### src/rtl/pc_incrementer.sv
// Up/down step counter with load, wrap or saturate boundary mode and a carry pulse.
// Define PC_INCREMENTER_STICKY_STAT_EN to make stat a sticky flag cleared via stat_clr.
module pc_incrementer #(
    parameter int WIDTH    = 8,
    parameter int STEP_W   = 2,
    parameter int SATURATE = 0
) (
    input  logic              clk,
    input  logic              rst_n,
    input  logic              en,
    input  logic              dir,
    input  logic [STEP_W-1:0] step,
    input  logic              load,
    input  logic [WIDTH-1:0]  load_val,
`ifdef PC_INCREMENTER_STICKY_STAT_EN
    input  logic              stat_clr,
`endif
    output logic [WIDTH-1:0]  count,
    output logic              carry,
    output logic              stat
);

    logic [WIDTH-1:0] count_q, count_d;
    logic             carry_q, carry_d;
    logic             stat_q, stat_d;

    logic [WIDTH:0]   step_ext;
    logic [WIDTH:0]   sum;
    logic [WIDTH:0]   diff;

    assign step_ext = {{(WIDTH + 1 - STEP_W){1'b0}}, step};
    assign sum      = {1'b0, count_q} + step_ext;
    assign diff     = {1'b0, count_q} - step_ext;

    // The extra top bit of sum/diff is the overflow/underflow indication.
    always_comb begin
        count_d = count_q;
        carry_d = 1'b0;
        if (load) begin
            count_d = load_val;
        end else if (en) begin
            if (dir) begin
                carry_d = diff[WIDTH];
                if ((SATURATE != 0) && diff[WIDTH]) begin
                    count_d = '0;
                end else begin
                    count_d = diff[WIDTH-1:0];
                end
            end else begin
                carry_d = sum[WIDTH];
                if ((SATURATE != 0) && sum[WIDTH]) begin
                    count_d = '1;
                end else begin
                    count_d = sum[WIDTH-1:0];
                end
            end
        end
    end

    // A new carry event wins over a simultaneous clear.
    always_comb begin
`ifdef PC_INCREMENTER_STICKY_STAT_EN
        stat_d = carry_d | (stat_q & ~stat_clr);
`else
        stat_d = carry_d;
`endif
    end

    always_ff @(posedge clk) begin
        if (!rst_n) begin
            count_q <= '0;
            carry_q <= 1'b0;
            stat_q  <= 1'b0;
        end else begin
            count_q <= count_d;
            carry_q <= carry_d;
            stat_q  <= stat_d;
        end
    end

    assign count = count_q;
    assign carry = carry_q;
    assign stat  = stat_q;

endmodule

### config.mk
export PLATFORM = ihp-sg13g2
export DESIGN_NAME = pc_incrementer
export DESIGN_NICKNAME = d
export VERILOG_FILES = /design/src/rtl/pc_incrementer.sv
export SDC_FILE = /design/constraint.sdc
export NUM_CORES = 1
export LEC_CHECK = 0
export ABC_AREA = 1
export BUFFER_PORTS_ARGS = -buffer_cell sg13g2_buf_2
export CAP_MARGIN = 30
export CORE_AREA = 18 18 81 84
export CTS_CLUSTER_SIZE = 8
export DETAILED_ROUTE_END_ITERATION = 16
export DIE_AREA = 0 0 99 102
export PLACE_DENSITY = 0.56
export SLEW_MARGIN = 10
export SYNTH_ARGS = -nofsm -noshare
export SYNTH_HDL_FRONTEND = slang
export SYNTH_SLANG_ARGS = --single-unit
### constraint.sdc
create_clock -name clk -period 1.05 [get_ports clk]
set_input_delay 0.1575 -clock clk [delete_from_list [all_inputs] [get_ports clk]]
set_output_delay 0.1575 -clock clk [all_outputs]
set_load 0.1 [all_outputs]
Word level (Yosys, flattened, before mapping):

Cells that the tools add are included.

* register bits after elaboration: 9
* input port bits: 15
* output and inout bits: 10

* add/sub/neg operators: 2
* multiplexer cells: 4
* bitwise gates (word level): 2
* reduce and logical (&&, ||, !) cells: 2

Operators with widths (count)
* $mux W8: 3
* $add A8 B2 Y9: 1
* $sub A8 B2 Y9: 1
* $reduce_or A3 Y1: 1
* $not A1 Y1: 2
* $reduce_bool A2 Y1: 1
* $mux W1: 1

Depth between registers and ports, before layout:

Gate-level depths: netlist of the first run.

* depth after elaboration: 4
* mapped depth: 9
* mapped depth without buffers: 9

Worst setup path before layout of the first run:

OpenSTA, ideal clock, no wires.

* kind: reg2reg
* start: reg count_q[1], in the netlist count[1]
* end: reg count_q[7], in the netlist count[7]
* library setup time: 0.125 ns
* data arrival time: 1.202 ns
* data required time: 0.925 ns
* slack: -0.277 ns
* stages on the path, launching flop included: 8
* path buffers: 0
* cell sequence: dfrbpq_1 -> xor2_1 -> nand2_2 -> nand2_2 -> nand4_1 -> nand3_1 -> nand3_1 -> a21oi_1

* longest elaborated chain between the ends: 4
* elaborated cells between the ends (all ways): 5
* those cells by class: add/sub (2); mux (3)

Ends and longest elaborated chain
* from (decl): line 23 `logic [WIDTH-1:0] count_q, count_d;`
* from (signal assigned): line 75 `count_q <= count_d;`
* $add A8 B2 Y9 / $sub A8 B2 Y9 (equally long branches): line 32, 33
* $mux W8 *: line 42 `if (dir) begin`
* $mux W8 *: line 41 `end else if (en) begin`
* $mux W8 *: line 39 `if (load) begin`

Mark *: on every way between the ends. The rest lies on a longest branch, timed or not. The select of a mux whose other input is x is not followed.
A chain may end at the register's enable or synchronous reset.

Worst setup path in the final report of the first run:

Same ends and word-level chain as after synthesis.

==> results of run 1 <==
[kinds of logic (layout without fill, tap and decap cells)]
group | after synthesis | after routing
buffers and inverters | 11 | 45
AND/OR/NAND/NOR | 47 | 47
AO/OA/AOI/OAI | 22 | 22
other | 1 | 9
flip-flops | 9 | 9
XOR/XNOR | 4 | 4
[routing by layer]
metal / vias to the layer above / routed length (um)
Metal4: 0 / 43
Metal3: 13 / 1035
Metal2: 310 / 1717
Metal1: 403 / -
Metal5: - / 0
[cell usage in the layout (no fill, tap or decap)]
cell,instances
buf_2,29
nand2_1,16
a21oi_1,11
nand3_1,11
inv_1,9
tiehi,9
a22oi_1,8
dfrbpq_2,6
buf_1,6
nor2_1,5
nand2_2,4
nand4_1,3
xnor2_1,3
dfrbpq_1,3
o21ai_1,2
nor2b_2,2
nor2_2,2
xor2_1,1
nor3_2,1
inv_2,1
a21oi_2,1
nand2b_1,1
nand3b_1,1
nor2b_1,1
[sequential cells by signal (all words and copies together) (netlist names)]
register	flops
stat	1
count	8
[through the flow]
step	total power, mW	util (%)	instances	cell area [um^2]	TNS [ns]
floorplan	0.6836	-	102	1281	-0.2273
global placement	0.7400	37.56	129	1506	0
detailed placement	0.7440	37.56	129	1506	-0.008626
CTS	0.8927	38.37	133	1539	0
global route	0.9388	39.41	136	1580	-0.3178
finish	0.8884	39.41	136	1580	0
[where the power goes]
part	switching (mW)	internal (mW)
combinational	0.161	0.0745
clock	0.0864	0.0600
sequential	0.0161	0.491
[critical path: stages, from the launching register on]
cell and delay [ns]:
dfrbpq_2 0.23, xor2_1 0.15, nand2_2 0.07, nand2_2 0.06, nand4_1 0.09, buf_2 0.11, nand3_1 0.04, nand3_1 0.08
a21oi_1 0.07
[layout make-up]
cell class                      instances  area (um^2)  area share, %
Clock buffer                            3        27.22          1.722
Clock inverter                          1        5.443         0.3444
Inverter                                9        50.80          3.215
Multi-Input combinational cell         73        700.4          44.32
Sequential cell                         9        451.8          28.59
Tie cell                                9        65.32          4.133
Timing Repair Buffer                   32        279.4          17.68
[timing repair]
action,4_1_cts,5_1_grt
hold buffers,0,0
setup buffers,0,3
endpoints found under the setup margin,0,7
resized for setup,0,5
[worst max path at each step]
| stage | start | to | slack [ns] | cells past startpoint |
|---|---|---|---|---|
| floorplan | count[1] | count[7] | -0.07 | 7 |
| global placement | step[1] | count[7] | 0.04 | 8 |
| detailed placement | step[1] | count[7] | -0.009 | 9 |
| CTS | count[1] | count[7] | 0.001 | 7 |
| global route | count[1] | count[7] | -0.07 | 9 |
| finish | count[1] | count[7] | 0.01 | 8 |
==> flow_metrics.env, run 1 <==
export IMPL_grt_total_usage_pct=4.078
export IMPL_floorplan_die_area_um2=10100
export IMPL_netlist_area_leader_share_pct=36.39
export IMPL_drv_max_cap_violation_count=0
export IMPL_dr_first_iter_drc_count=39
export IMPL_design_core_area_um2=4010
export IMPL_die_width_um=99
export IMPL_final_hold_violation_count=0
export IMPL_boundaryPins=25
export IMPL_fin_nets=152
export IMPL_grt_metal3_usage_pct=5.425
export IMPL_synth_warnings=1
export IMPL_global_route_wire_length_before_repair_um=4507
export IMPL_synth_simple_gate_area_share_pct=33.99
export IMPL_synthTopCellsByArea="dfrbpq_1 36%, nand2_1 11%, a21oi_1 9.0%"
export IMPL_cts_tree="done"
export IMPL_ctsRootBufferMaster="buf_2"
export IMPL_hold_ws_ns=0.1679
export IMPL_critPathCaptureType="register"
export IMPL_drv_fanout=0
export IMPL_ys_ff_latch=9
export IMPL_postLayoutSetupSlackWorst_ns=0.01476
export IMPL_die_h_um=102
export IMPL_timing_hold_worst_endpoint="stat"
export IMPL_final_max_slew_violation_count=0
export IMPL_main_combinational_cell_family_by_area_after_synthesis="simple AND/OR/NAND/NOR gates"
export IMPL_timing_worst_slew_pin_value_ns=0.2158
export IMPL_syn_mean_instance_area_um2=12.89
export IMPL_global_route_overflow_total=0
export IMPL_worst_reg_to_reg_cells=8
export IMPL_hold_depth=3
export IMPL_finalWirelength_um=2796
export IMPL_finalSetupViolCount=0
export IMPL_grt_pass1_vias=728
export IMPL_yosys_top_cells_count="18 x nand2_1, 12 x a21oi_1, 11 x nand3_1"
export IMPL_tapcell_inserted=0
export IMPL_min_delay_start="rst_n"
export IMPL_finClkSkew_ns=0.004007
export IMPL_holdCritPathClass="input pin to register"
export IMPL_place_hpwl_um=2212
export IMPL_gpl_congestion=0.4555
export IMPL_worst_ir_drop_vdd_v=0.004846
export IMPL_most_used_standard_cell_by_instance_count_after_synthesis="nand2_1"
export IMPL_rows=17
export IMPL_cts_reportedPaths_clkPinSlew_ns=0.07
export IMPL_gr_metal4_demand_resource_pct=0
export IMPL_cts_max_level=1
export IMPL_r2r_setup_slack_ns=0.01
export IMPL_synthXorXnorAreaFrac_pct=4.792
export IMPL_detailedRoute_firstPassIterationCount=4
export IMPL_grt_setup_unrepaired="yes"
export IMPL_grt_busiest_layer="Metal2"
export IMPL_synth_cell_types=21
export IMPL_critical_path_max_fanout=6
export IMPL_grt_antenna_before_repair=0
export IMPL_cts_made_buffers=3
export IMPL_syn2layout_area_growth_pct=30.39
export IMPL_num_antenna_cells=0
export IMPL_post_route_min_period_ns=1.035
export IMPL_fillerInstances=288
export IMPL_vias=726
export IMPL_required_ns=1.09
export IMPL_antenna_viol_nets_final=0
export IMPL_synth_top_area_cell="dfrbpq_1"
export IMPL_power_leakage_nw=152.7
export IMPL_r2r_start="count[1]"
export IMPL_power_density_nw_per_um2=562.2
export IMPL_pre_cts_slack_ns=-0.008626
export IMPL_synth_flop_cell="dfrbpq_1"
export IMPL_run_status="completed"
export IMPL_clock_sinks=9
export IMPL_drcViolationCount=0
export IMPL_cell_area_after_synthesis_um2=1212
export IMPL_share_of_synthesized_area_spent_on_multiplexers_pct=0
export IMPL_pin_count_of_the_biggest_net_entering_global_routing=9
export IMPL_achievable_frequency_ghz=0.9660
export IMPL_worst_setup_path_start_kind="register"
export IMPL_synth_seq_area_share_pct=36.39
export IMPL_area_fraction_in_compound_gates_after_synthesis_pct=17.64
export IMPL_worstSetupPathType="register to register"
export IMPL_reg_to_reg_endpoint="count[7]"
export IMPL_groute_layer_metal2_usage_pct=11.52
export IMPL_fin_crit_sh_pct=98.59
export IMPL_initial_core_util_pct=30.23
export IMPL_max_slew_margin_rel_pct=91.39
export IMPL_layout_drive_gt1_share_pct=33.82
export IMPL_syn_instance_count=94
export IMPL_detail_route_vias_per_cell=5.338
export IMPL_io_buffer_count=24
export IMPL_cts_buffer_depth=2
export IMPL_clock_latency_ns=0.16
export IMPL_data_arrival_critical_path_ns=1.08
export IMPL_wl_per_cell_um=20.56
Power figures use the tool's default switching activity.
==> inputs of run 2 (changes only) <==
==> constraint.sdc (replaced) <==
create_clock -name clk -period 1.05 [get_ports clk]
set_input_delay 0.1575 -clock clk [delete_from_list [all_inputs] [get_ports clk]]
set_output_delay 0.1575 -clock clk [all_outputs]
set_load 0.01 [all_outputs]
==> flow_metrics.env, run 2 (synthesized netlist as in run 1, its figures left out) <==
export IMPL_run_status="completed"
export IMPL_fin_nets=159
export IMPL_wl_metal2_um=1457
export IMPL_cts_max_level=1
export IMPL_finish_instance_area_um2=1608
export IMPL_rows=17
export IMPL_pin_count_of_the_biggest_net_entering_global_routing=9
export IMPL_postLayoutSetupSlackWorst_ns=0.004289
export IMPL_required_ns=1.10
export IMPL_max_slew_margin_rel_pct=92.77
export IMPL_die_h_um=102
export IMPL_finish_utilization_pct=40.09
export IMPL_r2r_setup_slack_ns=0.004
export IMPL_post_route_min_period_ns=1.046
export IMPL_drcViolationCount=0
export IMPL_grt_setup_unrepaired="yes"
export IMPL_grt_pass1_vias=727
export IMPL_reg_to_reg_endpoint="count[1]"
export IMPL_clock_latency_ns=0.17
export IMPL_final_hold_violation_count=0
export IMPL_holdCritPathClass="input pin to register"
export IMPL_drv_fanout=0
export IMPL_layout_drive_gt1_share_pct=25.87
export IMPL_detail_route_vias_per_cell=5.070
export IMPL_grt_total_usage_pct=4.047
export IMPL_num_antenna_cells=0
export IMPL_layout_commonest_cell="buf_2"
export IMPL_design_power_total_mw=0.8175
export IMPL_clock_sinks=9
export IMPL_largest_reg_flops=8
export IMPL_cts_made_buffers=3
export IMPL_place_hpwl_um=2175
export IMPL_syn2layout_area_growth_pct=32.63
export IMPL_wl_per_cell_um=18.94
export IMPL_dpl_cell_area_um2=1508
export IMPL_ctsRootBufferMaster="buf_2"
export IMPL_drv_max_cap_violation_count=0
export IMPL_dr_first_iter_drc_count=47
export IMPL_global_route_overflow_total=0
export IMPL_power_density_nw_per_um2=508.5
export IMPL_ff_latch_area_um2=446.3
export IMPL_vias=725
export IMPL_global_route_wire_length_before_repair_um=4471
export IMPL_final_max_slew_violation_count=0
export IMPL_hold_ws_ns=0.1575
export IMPL_cts_hold_buffers_added=0
export IMPL_r2r_start="count[1]"
export IMPL_design_core_area_um2=4010
export IMPL_detailroute_wirelength_metal4_um=36
export IMPL_multi_input_area_um2=687.7
export IMPL_finalSetupViolCount=0
export IMPL_grt_antenna_before_repair=0
export IMPL_detailedRoute_firstPassIterationCount=4
export IMPL_achievable_frequency_ghz=0.9563
export IMPL_initial_core_util_pct=30.23
export IMPL_io_buffer_count=24
export IMPL_setup_tns_ns=0
export IMPL_die_width_um=99
export IMPL_placedCellCount=131
export IMPL_timing_hold_worst_endpoint="stat"
export IMPL_fin_crit_sh_pct=99.59
export IMPL_timing_worst_slew_pin_value_ns=0.1813
export IMPL_hold_depth=3
export IMPL_floorplan_die_area_um2=10100
export IMPL_finClkSkew_ns=0.01091
export IMPL_antenna_viol_nets_final=0
export IMPL_cts_reportedPaths_clkPinSlew_ns=0.07
export IMPL_worst_ir_drop_vdd_v=0.003254
export IMPL_metal3_length_um=1215
export IMPL_min_delay_start="rst_n"
export IMPL_fillerInstances=282
export IMPL_critPathCaptureType="register"
export IMPL_pre_cts_slack_ns=0.003298
export IMPL_post_layout_nonfiller_instances=143
export IMPL_data_arrival_critical_path_ns=1.09
export IMPL_critical_path_max_fanout=4
export IMPL_cts_buffer_depth=2
export IMPL_most_common_layout_cells="27 x buf_2, 17 x nand2_1, 15 x buf_1"
export IMPL_worst_setup_path_start_kind="register"
export IMPL_worst_reg_to_reg_cells=9
export IMPL_tapcell_inserted=0
export IMPL_boundaryPins=25
export IMPL_power_leakage_nw=152.0
export IMPL_gpl_congestion=0.4928
export IMPL_cts_tree="done"
export IMPL_worstSetupPathType="register to register"
export IMPL_finalWirelength_um=2709
export IMPL_route_top_layer_used="Metal4"
run 2: repair_timing:
action                                  CTS  global route
setup buffers                             1             8
endpoints found under the setup margin    2             6
pin swaps                                 0             7
resized for setup                         1             3
run 2: area by class of cell:
type / instances / share of cell area [%]
multi-input combinational: 73 / 42.78
sequential: 9 / 27.77
timing repair buffer: 39 / 20.32
tie: 9 / 4.063
inverter: 9 / 3.047
clock buffer: 3 / 1.693
clock inverter: 1 / 0.3386
run 2: how the worst max path moves through the flow:
stage,endpoint,slack (ns),cells past startpoint,start
after floorplan,count[7],0.08,7,count[1]
after global placement,count[7],0.03,7,count[1]
after detailed placement,count[7],0.003,7,count[1]
after CTS,count[7],0.02,8,count[0]
after global routing,count[6],-0.09,7,count[1]
final,count[1],0.004,9,count[1]
run 2: critical path: stages (launching register included):
cell and delay [ns]:
dfrbpq_2 0.22, xor2_1 0.14, buf_1 0.10, buf_1 0.07
buf_1 0.06, buf_1 0.06, buf_1 0.07, xnor2_1 0.09
nand2_1 0.06, a21oi_1 0.06
run 2: power by group:
group | internal, mW | total, mW | switching [mW]
Clock | 0.0599 | 0.145 | 0.0848
Sequential | 0.488 | 0.502 | 0.0141
Combinational | 0.0799 | 0.170 | 0.0903
Total | 0.628 | 0.817 | 0.189
run 2: metal layers:
| metal | vias up | track usage (%) |
|---|---|---|
| Metal5 | - | 0 |
| Metal3 | 10 | 6.429 |
| Metal4 | 0 | 0 |
| Metal1 | 419 | - |
| Metal2 | 296 | 10.11 |
